**config.mk**
```make
export PLATFORM = ihp-sg13g2
export DESIGN_NAME = lowest_set_bit_encoder
export DESIGN_NICKNAME = d
export VERILOG_FILES = /design/src/rtl/hit_row_decoder_pkg.sv /design/src/rtl/hit_row_decoder_lowest_set_bit_encoder.sv
export SDC_FILE = /design/constraint.sdc
export NUM_CORES = 1
export LEC_CHECK = 0
export BUFFER_PORTS_ARGS = -buffer_cell sg13g2_buf_2
export CORE_AREA = 22 22 85 88
export DETAILED_ROUTE_END_ITERATION = 6
export DIE_AREA = 0 0 107 110
export MAX_ROUTING_LAYER = Metal4
export PLACE_DENSITY_LB_ADDON = 0.05
export RECOVER_POWER = 25
export SYNTH_ARGS = -nofsm -noshare
export SYNTH_HDL_FRONTEND = slang
export SYNTH_SLANG_ARGS = --single-unit
```
**constraint.sdc**
```tcl
create_clock -name vclk -period 1.33
set_input_delay 0.0665 -clock vclk [all_inputs]
set_output_delay 0.0665 -clock vclk [all_outputs]
set_load 0.05 [all_outputs]
```
**src/rtl/hit_row_decoder_pkg.sv**
```systemverilog
// Shared parameters and state encoding for the hit storage and readout stages.
package hit_row_decoder_pkg;

   localparam int ADDRESSNBITS = 16;
   localparam int COLINDEXBITS = 5;
   localparam int ROWINDEXBITS = ADDRESSNBITS - COLINDEXBITS;
   localparam int NCOLS        = 2 ** COLINDEXBITS;
   localparam int HITCOUNTBITS = 12;

   typedef enum logic {
      IDLE = 1'b0,
      EMIT = 1'b1
   } decoder_state_t;

endpackage

```
**src/rtl/hit_row_decoder_lowest_set_bit_encoder.sv**
```systemverilog
// Combinational priority encoder: index of the lowest set bit of a row word plus an any-bit flag.
module lowest_set_bit_encoder
   import hit_row_decoder_pkg::*;
(
   input  logic [NCOLS-1:0]        bits,
   output logic [COLINDEXBITS-1:0] index,
   output logic                    any
);

   // Scan from the top down so the lowest set bit is the last one written.
   always_comb begin
      index = '0;
      any   = 1'b0;
      for (int c = NCOLS - 1; c >= 0; c--) begin
         if (bits[c]) begin
            index = COLINDEXBITS'(c);
            any   = 1'b1;
         end else begin
            index = index;
            any   = any;
         end
      end
   end

endmodule

```
==> metrics.yaml, run 1 <==
sta:
  finalHoldViolCount: 0
  maxSlewHeadroom: 0.891
  period_needed_ps: 1030
  setup_viol: 0
  finalCritPeriodShare: 0.777
  clock.fmax_ghz: 0.968
  slew_viol_final: 0
  setup_ws_ps: 297
  fin_tns_setup_ps: 0
  drv_fanout: 0
  rsz0062_at_grt: "no"
  tightest_slew_ps: 273
synth:
  seq_area_frac_synth: 0
  synth_area_um2: 702
  synth.avg_cell_area_um2: 9.36
  yosysMostFrequentCell: "nor2_1"
  synth_top_cell_area_share: 0.116
  yosysUniqueCellTypes: 21
  synth_top_cell_by_area: "o21ai_1"
  synth_cells: 75
  synth.area.top_cells: "o21ai_1 12%, nor2_1 11%, nor4_1 11%"
  yosysWarnings: 0
  ys_top_cells_by_count: "11 x nor2_1, 9 x o21ai_1, 7 x inv_1, 7 x nor4_1, 6 x a21oi_1"
  syn-num-nets: 107
floorplan:
  die_h_um: 110
  ioPinCount: 38
  tap_cells: 0
  start_util: 0.174
  core_area_um2: 4040
  fp.dieW_um: 107
  dieArea_um2: 11800
  fp-row-count: 17
cells_and_area:
  n_clock_buffer: 0
  final_nets: 147
  final_core_util: 0.259
  final_area_um2: 1050
  seq_cell_count: 0
  drive_gt1_frac: 0.345
  num_antenna_cells: 0
  seqCellArea_um2: 0
  area_growth_pct: 48.8
power_and_ir_drop:
  powerComb_mw: 0.0921
  pwr-share-comb: 0.998
  leakagePower_nw: 186
  netSwitchingFraction: 0.550
  p_seq_frac: 0
  p_sw_mw: 0.0508
  vdd_drop_max_uv: 630
  pwr_density_cell_nw_per_um2: 88.3
  p_int_mw: 0.0413
  top_power_group: "combinational cells"
  seq_cell_power_mw: 0
placement:
  place_area_um2: 1050
  pre_cts_slack_ps: 298
  gp_congestion: 0.647
  port_buffers: 38
  dp_hpwl_um: 2520
drt:
  vias: 611
  wl_per_cell_um: 24.3
  dr.pass1.iters: 3
  vias_per_cell: 5.41
  drt-initial-drc-count: 25
  drc_errors: 0
  ant_nets: 0
  totalWireLength_um: 2750
clock_tree:
  cts-resized-gates: 0
  cts_hold_buf: 0
  postCtsSetupRepairBufs: 0
setup_path:
  cp_data_required_time_ps: 1260
  slowest_stage: "or4_1"
  cp_common_cell: "buf_2"
  critical_path.max_fanout: 3
  timing.critical_path.arrival_ps: 970
  path_cells: "buf_2 -> or3_1 -> or4_1 -> a21o_1 -> a221oi_1 -> buf_2"
  worstSetupStartpointType: "input pin"
  cpPeakStageDelay_ps: 210
  end_kind: "output port"
  path_class: "in2out"
global_routing:
  grt_max_degree: 6
  track_usage: 0.0428
  grt-ovfl-total: 0
  antenna_found_initial: 0
  grt_pass1_wl_um: 4110
  grt_pass1_vias: 688
  gr-usage-metal3: 0.0490
  grtUsagemetal4: 0
  top_usage_layer: "Metal2"
  grt_use_metal2: 0.0776
outcome:
  status: "finished clean"
run:
  drv_cap: 0
worst_hold_path:
  hp-class: "in2out"
layout make-up:
class                      instances  area (µm²)
fill                             313        3000
multi-input combinational         68         664
inverter                           7        38.1
timing repair buffer              38         343
per-stage QoR:
step / power [mW] / hold WS, ps / cells
finish: 0.0923 / 378 / 113
CTS: 0.0931 / 380 / 113
detailed placement: 0.0928 / 379 / 113
floorplan: 0.0356 / 256 / 75
global placement: 0.0930 / 375 / 113
global route: 0.101 / 395 / 113
per-layer routing:
layer,wire [µm],vias to the layer above,part of all wire
Metal1,-,353,-
Metal2,1560,258,0.57
Metal3,1190,0,0.43
Metal4,0,0,0
Metal5,0,-,0
power by group through the flow:
stage	sequential (mW)	clock, mW	combinational (mW)
2_1_floorplan	0	0	0.0356
3_3_place_gp	0	0	0.0930
3_5_place_dp	0	0	0.0928
4_1_cts	0	0	0.0931
5_1_grt	0	0	0.101
critical path: cells and delay by family:
family	cells	cell delay (ps)
buffers and inverters	2	260
and+or+nand+nor	2	380
AOI/OAI and AO/OA	2	260
logic make-up after synthesis:
| logic type | share of synthesized area |
|---|---|
| buffers and inverters | 0.0543 |
| AO/OA/AOI/OAI | 0.269 |
| AND/OR/NAND/NOR | 0.677 |
layout by cell type (no fill, tap or decap), types with 2 or more instances in the layout:
master / netlist / routed
nand2_1: 4 / 4
nand2b_1: 3 / 3
nor2b_1: 3 / 3
nand4_1: 2 / 2
nand3_1: 2 / 2
or3_1: 2 / 2
buf_2: 0 / 37
inv_1: 7 / 7
nor4_1: 7 / 7
a21oi_1: 6 / 6
and2_1: 2 / 2
nor3_1: 5 / 5
o21ai_1: 9 / 9
nor2_1: 11 / 11
or4_1: 3 / 3
or2_1: 3 / 3
final timing paths:
kind | cells after the start | endpoint | slack (ps) | startpoint
worst max-delay path | 6 | index[0] | 300 | bits[8]
worst min-delay path | 3 | index[0] | 380 | bits[0]
Note: power is estimated with default switching activity, not from simulation.
==> run 2, diff against run 1 <==
- ABC_AREA: default -> 1
- clock period: 1.33 -> 0.96 ns (I/O delays scaled with it)
==> run 2 against run 1 <==
Compared with the run above: the flow now finishes with violations (negative setup slack); global-route usage is 0.34 points higher; critical path depth is 27 higher; combinational power grew to 2.8 times the previous value; critical path type unchanged.
==> metrics.yaml, run 2 <==
outcome:
  status: "finished, violations left"
  failed_checks: "negative setup slack"
power_and_ir_drop:
  p_seq_frac: 0  # unchanged
  p_sw_mw: 0.112  # +120%
  powerComb_mw: 0.260  # +180%
  top_power_group: "combinational cells"
  leakagePower_nw: 151  # -19%
  pwr-share-comb: 1.000  # +0.002
  seq_cell_power_mw: 0
  p_int_mw: 0.148  # +260%
  netSwitchingFraction: 0.430  # -0.120
  pwr_density_cell_nw_per_um2: 140  # +59%
  vdd_drop_max_uv: 1200  # +90%
setup_path:
  timing.critical_path.arrival_ps: 1410  # +440 ps
  cp_common_cell: "nand2_2"
  end_kind: "output port"
  worstSetupStartpointType: "input pin"
  cp_data_required_time_ps: 910  # -350 ps
  critical_path.max_fanout: 2  # -1
  cpPeakStageDelay_ps: 100  # -110 ps
  path_class: "in2out"
  slowest_stage: "buf_8"
global_routing:
  grt_pass1_vias: 804  # +17%
  grt_max_degree: 4  # -2
  grt_pass1_wl_um: 4500  # +9.5%
  grt-ovfl-total: 0  # unchanged
  track_usage: 0.0462  # +0.00336
  antenna_found_initial: 0  # unchanged
drt:
  wl_per_cell_um: 17.8  # -27%
  vias_per_cell: 4.36  # -19%
  totalWireLength_um: 3020  # +9.9%
  dr.pass1.iters: 4  # +1
  ant_nets: 0  # unchanged
  drc_errors: 0  # unchanged
  vias: 742  # +21%
  drt-initial-drc-count: 14  # -44%
cells_and_area:
  num-fill-cells: 272  # -13%
  drive_gt1_frac: 0.565  # +0.220
  area_growth_pct: 98.8
  n_clock_buffer: 0  # unchanged
  final_core_util: 0.460  # +0.201
  num_antenna_cells: 0  # unchanged
  seqCellArea_um2: 0  # unchanged
  seq_cell_count: 0  # unchanged
  final_common_cell: "nand2_2"
  layout_common_cells: "32 x nand2_2, 30 x buf_2, 23 x buf_1, 22 x inv_1, 13 x nand3_1"
  final_nets: 204  # +39%
placement:
  port_buffers: 38  # unchanged
  dp_hpwl_um: 2560  # +1.6%
  gp_congestion: 0.675  # +4.3%
floorplan:
  die_h_um: 110  # unchanged
  fp-row-count: 17  # unchanged
  fp.dieW_um: 107  # unchanged
  ioPinCount: 38  # unchanged
  dieArea_um2: 11800  # unchanged
  tap_cells: 0  # unchanged
  core_area_um2: 4040  # unchanged
  start_util: 0.231  # +0.0575
synth:
  seq_area_frac_synth: 0  # unchanged
  yosysUniqueCellTypes: 14  # -33%
  synth_top_cell_area_share: 0.338  # +0.222
  syn-num-nets: 135  # +26%
  synth_top_cell_by_area: "nand2_2"
  ys_top_cells_by_count: "29 x nand2_2, 22 x inv_1, 13 x nand3_1"
  synth.avg_cell_area_um2: 9.07  # -3.1%
  synth_area_um2: 934  # +33%
  synth.area.top_cells: "nand2_2 34%, inv_1 13%, nand3_1 13%"
  synth_cells: 103  # +37%
  yosysMostFrequentCell: "nand2_2"
  yosysWarnings: 0  # unchanged
sta:
  finalCritPeriodShare: 1.52
  setup_viol: 3  # +3
  rsz0062_at_grt: "yes"
  finalHoldViolCount: 0  # unchanged
  tightest_slew_ps: 253  # -19.3 ps
  period_needed_ps: 1460
  clock.fmax_ghz: 0.684
  holdWs_ps: 280  # -97.6 ps
  maxSlewHeadroom: 0.899  # +0.00772
  drv_fanout: 0  # unchanged
  slew_viol_final: 0  # unchanged
  setup_ws_ps: -503  # -800 ps
run:
  drv_cap: 0  # unchanged
worst_hold_path:
  min_to: "index[0]"
  min_path_cells: 3  # unchanged
  hp-class: "in2out"
  hp-start: "bits[0]"
clock_tree:
  cts_hold_buf: 0  # unchanged
==> run 2: cell types whose count changed in the layout (fill, tap and decap cells not counted), sizes merged, moves of 5 or more <==
cell	delta
nor2	-6
o21ai	-7
nand2	+33
nor3	-5
buf	+29
nand3	+11
inv	+25
==> run 2: worst max-delay path by stage <==
| stage | startpoint | end | slack, ps | depth (start not counted) |
|---|---|---|---|---|
| after floorplan | bits[30] | index[0] | -360 | 31 |
| after global placement | bits[30] | index[0] | -530 | 33 |
| after detailed placement | bits[30] | index[0] | -550 | 33 |
| after CTS | bits[30] | index[0] | -510 | 33 |
| after global routing | bits[30] | index[0] | -630 | 33 |
| final | bits[30] | index[0] | -500 | 33 |
==> run 2: power by group through the flow <==
stage | Sequential, mW | Combinational, mW | Clock, mW
after floorplan | 0 | 0.0981 | 0
after global placement | 0 | 0.192 | 0
after detailed placement | 0 | 0.196 | 0
after CTS | 0 | 0.227 | 0
after global routing | 0 | 0.281 | 0
==> run 2: what timing repair did <==
item / CTS / global route
hold endpoints to repair: 0 / 0
resized for setup: 15 / 25
endpoints found under the setup margin: 4 / 6
setup buffers: 0 / 1
pin swaps: 5 / 9
==> run 2: layout make-up <==
cell class                      instances  area (µm²)  area share
Timing Repair Buffer                   67         847       0.456
Multi-Input combinational cell         71         746       0.401
Inverter                               32         265       0.143
==> run 2: per-stage QoR <==
stage	setup slack [ps]	setup TNS (ps)	total power [mW]	instances	cell area (µm²)
global route	-629	-1360	0.281	170	1860
finish	-503	-891	0.260	170	1860
CTS	-513	-893	0.227	169	1660
detailed placement	-548	-1050	0.196	169	1500
floorplan	-362	-473	0.0981	103	947
global placement	-530	-1030	0.192	169	1500
==> run 2: critical path, delay by kind of cell <==
family	cells	cell delay (ps)
buffers and inverters	3	180
AOI/OAI and AO/OA	1	80
and+or+nand+nor	29	1060
==> run 2: cell families after synthesis <==
| kind of cell | after synthesis | share of synthesized area |
|---|---|---|
| buffers and inverters | 32 | 0.264 |
| AND/OR/NAND/NOR | 65 | 0.672 |
| AO/OA/AOI/OAI | 6 | 0.0641 |
==> run 2: metal layers <==
metal | routed length, µm | part of all wire | vias to the layer above | GRT usage
Metal1 | - | - | 441 | -
Metal2 | 1770 | 0.59 | 299 | 0.0886
Metal3 | 1250 | 0.41 | 2 | 0.0490
Metal4 | 2 | 0.00066 | 0 | 0
Metal5 | 0 | 0 | - | -
==> run 3, diff against run 2 <==
- ABC_CLOCK_PERIOD_IN_PS: default -> 960
- BUFFER_PORTS_ARGS: -buffer_cell sg13g2_buf_2 -> -buffer_cell sg13g2_buf_1
==> run 3 against run 2 <==
Compared with the run above: the flow still finishes with violations (negative setup slack); maximum frequency grew 1.2%; critical path type unchanged; die area is the same; worst setup slack gained 17 ps.
==> metrics.yaml, run 3 (synthesis gave the netlist of run 2 again) <==
outcome:
  status: "finished, violations left"
  failed_checks: "negative setup slack"
sta:
  finalCritPeriodShare: 1.51  # -0.0177
  finalHoldViolCount: 0  # unchanged
  setup_viol: 2  # -1
  clock.fmax_ghz: 0.692  # +1.2%
  drv_fanout: 0  # unchanged
  fin_tns_setup_ps: -861  # +29.7 ps
  maxSlewHeadroom: 0.901  # +0.00224
  slew_viol_final: 0  # unchanged
  period_needed_ps: 1450  # -17.0 ps
  rsz0062_at_grt: "yes"
  tightest_slew_ps: 248  # -5.62 ps
  setup_ws_ps: -486  # +17.0 ps
cells_and_area:
  n_clock_buffer: 0  # unchanged
  layout_common_cells: "48 x buf_1, 33 x nand2_2, 22 x inv_1, 13 x nand3_1, 8 x buf_8"
  seq_cell_count: 0  # unchanged
  seqCellArea_um2: 0  # unchanged
  drive_gt1_frac: 0.402  # -0.162
  instances_no_fill: 169  # -0.59%
  final_nets: 203  # -0.49%
  num_antenna_cells: 0  # unchanged
  final_common_cell: "buf_1"
  final_core_util: 0.430  # -0.0301
  area_growth_pct: 85.8
  num-fill-cells: 291  # +7.0%
power_and_ir_drop:
  p_int_mw: 0.124  # -16%
  seq_cell_power_mw: 0
  leakagePower_nw: 154  # +1.5%
  pwr_density_cell_nw_per_um2: 133  # -5.3%
  p_seq_frac: 0  # unchanged
  p_sw_mw: 0.106  # -5.2%
  pwr-share-comb: 0.999  # about the same
  vdd_drop_max_uv: 1200  # -0.18%
  powerComb_mw: 0.230  # -12%
  top_power_group: "combinational cells"
  netSwitchingFraction: 0.461  # +0.0308
  power_mw: 0.230  # -12%
drt:
  vias: 719  # -3.1%
  drc_errors: 0  # unchanged
  totalWireLength_um: 2750  # -9.0%
  dr.pass1.iters: 4  # unchanged
  drt-initial-drc-count: 13  # -1
  vias_per_cell: 4.25  # -2.5%
  ant_nets: 0  # unchanged
  wl_per_cell_um: 16.3  # -8.4%
floorplan:
  core_area_um2: 4040  # unchanged
  fp.dieW_um: 107  # unchanged
  ioPinCount: 38  # unchanged
  die_h_um: 110  # unchanged
  tap_cells: 0  # unchanged
  fp-row-count: 17  # unchanged
  start_util: 0.231  # unchanged
  dieArea_um2: 11800  # unchanged
synth:
  yosysWarnings: 1  # +1
clock_tree:
  cts_hold_buf: 0  # unchanged
global_routing:
  track_usage: 0.0457  # -0.000498
  antenna_found_initial: 0  # unchanged
  grt_pass1_vias: 834  # +3.7%
  grt_max_degree: 4  # unchanged
  grt-ovfl-total: 0  # unchanged
  grt_pass1_wl_um: 4490  # -0.18%
setup_path:
  slowest_stage: "buf_8"
  cpPeakStageDelay_ps: 100  # about the same
  cp_data_required_time_ps: 910  # about the same
  cp_common_cell: "nand2_2"
  timing.critical_path.arrival_ps: 1400  # about the same
  critical_path.max_fanout: 2  # unchanged
  end_kind: "output port"
  path_class: "in2out"
  worstSetupStartpointType: "input pin"
placement:
  gp_congestion: 0.670  # -0.74%
  placed_cells: 169  # unchanged
  port_buffers: 38  # unchanged
  pre_cts_slack_ps: -544  # +3.72 ps
  dp_hpwl_um: 2480  # -3.1%
run:
  drv_cap: 0  # unchanged
worst_hold_path:
  hp-class: "in2out"
-- run 3: cell count changes in the layout (fill, tap and decap cells not counted), sizes merged --
cell	delta
buf	-1
-- run 3: power groups by stage --
stage / clock, mW / combinational, mW / sequential, mW
5_1_grt: 0 / 0.253 / 0
4_1_cts: 0 / 0.214 / 0
3_5_place_dp: 0 / 0.192 / 0
3_3_place_gp: 0 / 0.189 / 0
2_1_floorplan: 0 / 0.0981 / 0
-- run 3: area by class of cell --
cell class	instances	area, µm²	share of cell area
inverter	32	265	0.153
multi-input combinational	71	735	0.423
timing repair buffer	66	737	0.424
-- run 3: routing by layer --
metal,vias up,share of wire,wire length (µm),GRT usage
Metal5,-,0,0,-
Metal1,443,-,-,-
Metal4,0,0.0055,15,0
Metal2,272,0.57,1570,0.0817
Metal3,4,0.42,1160,0.0532
-- run 3: worst paths after layout --
kind | slack, ps | start | cells after the start | end
worst max-delay path | -490 | bits[30] | 33 | index[0]
worst min-delay path | 280 | bits[0] | 3 | index[0]
-- run 3: timing repair --
action / in CTS / in global routing
resized for setup: 13 / 17
pin swaps: 6 / 4
setup endpoints to repair: 3 / 6
setup buffers: 0 / 0
-- run 3: stage by stage --
step | area [µm²] | hold slack (ps)
6_report | 1740 | 282
5_1_grt | 1740 | 311
4_1_cts | 1640 | 286
3_5_place_dp | 1530 | 286
3_3_place_gp | 1530 | 284
2_1_floorplan | 947 | 162
-- run 3: critical path, delay by kind of cell --
family	cells	cell delay (ps)
buffers and inverters	3	180
AOI/OAI and AO/OA	1	70
and+or+nand+nor	29	1030
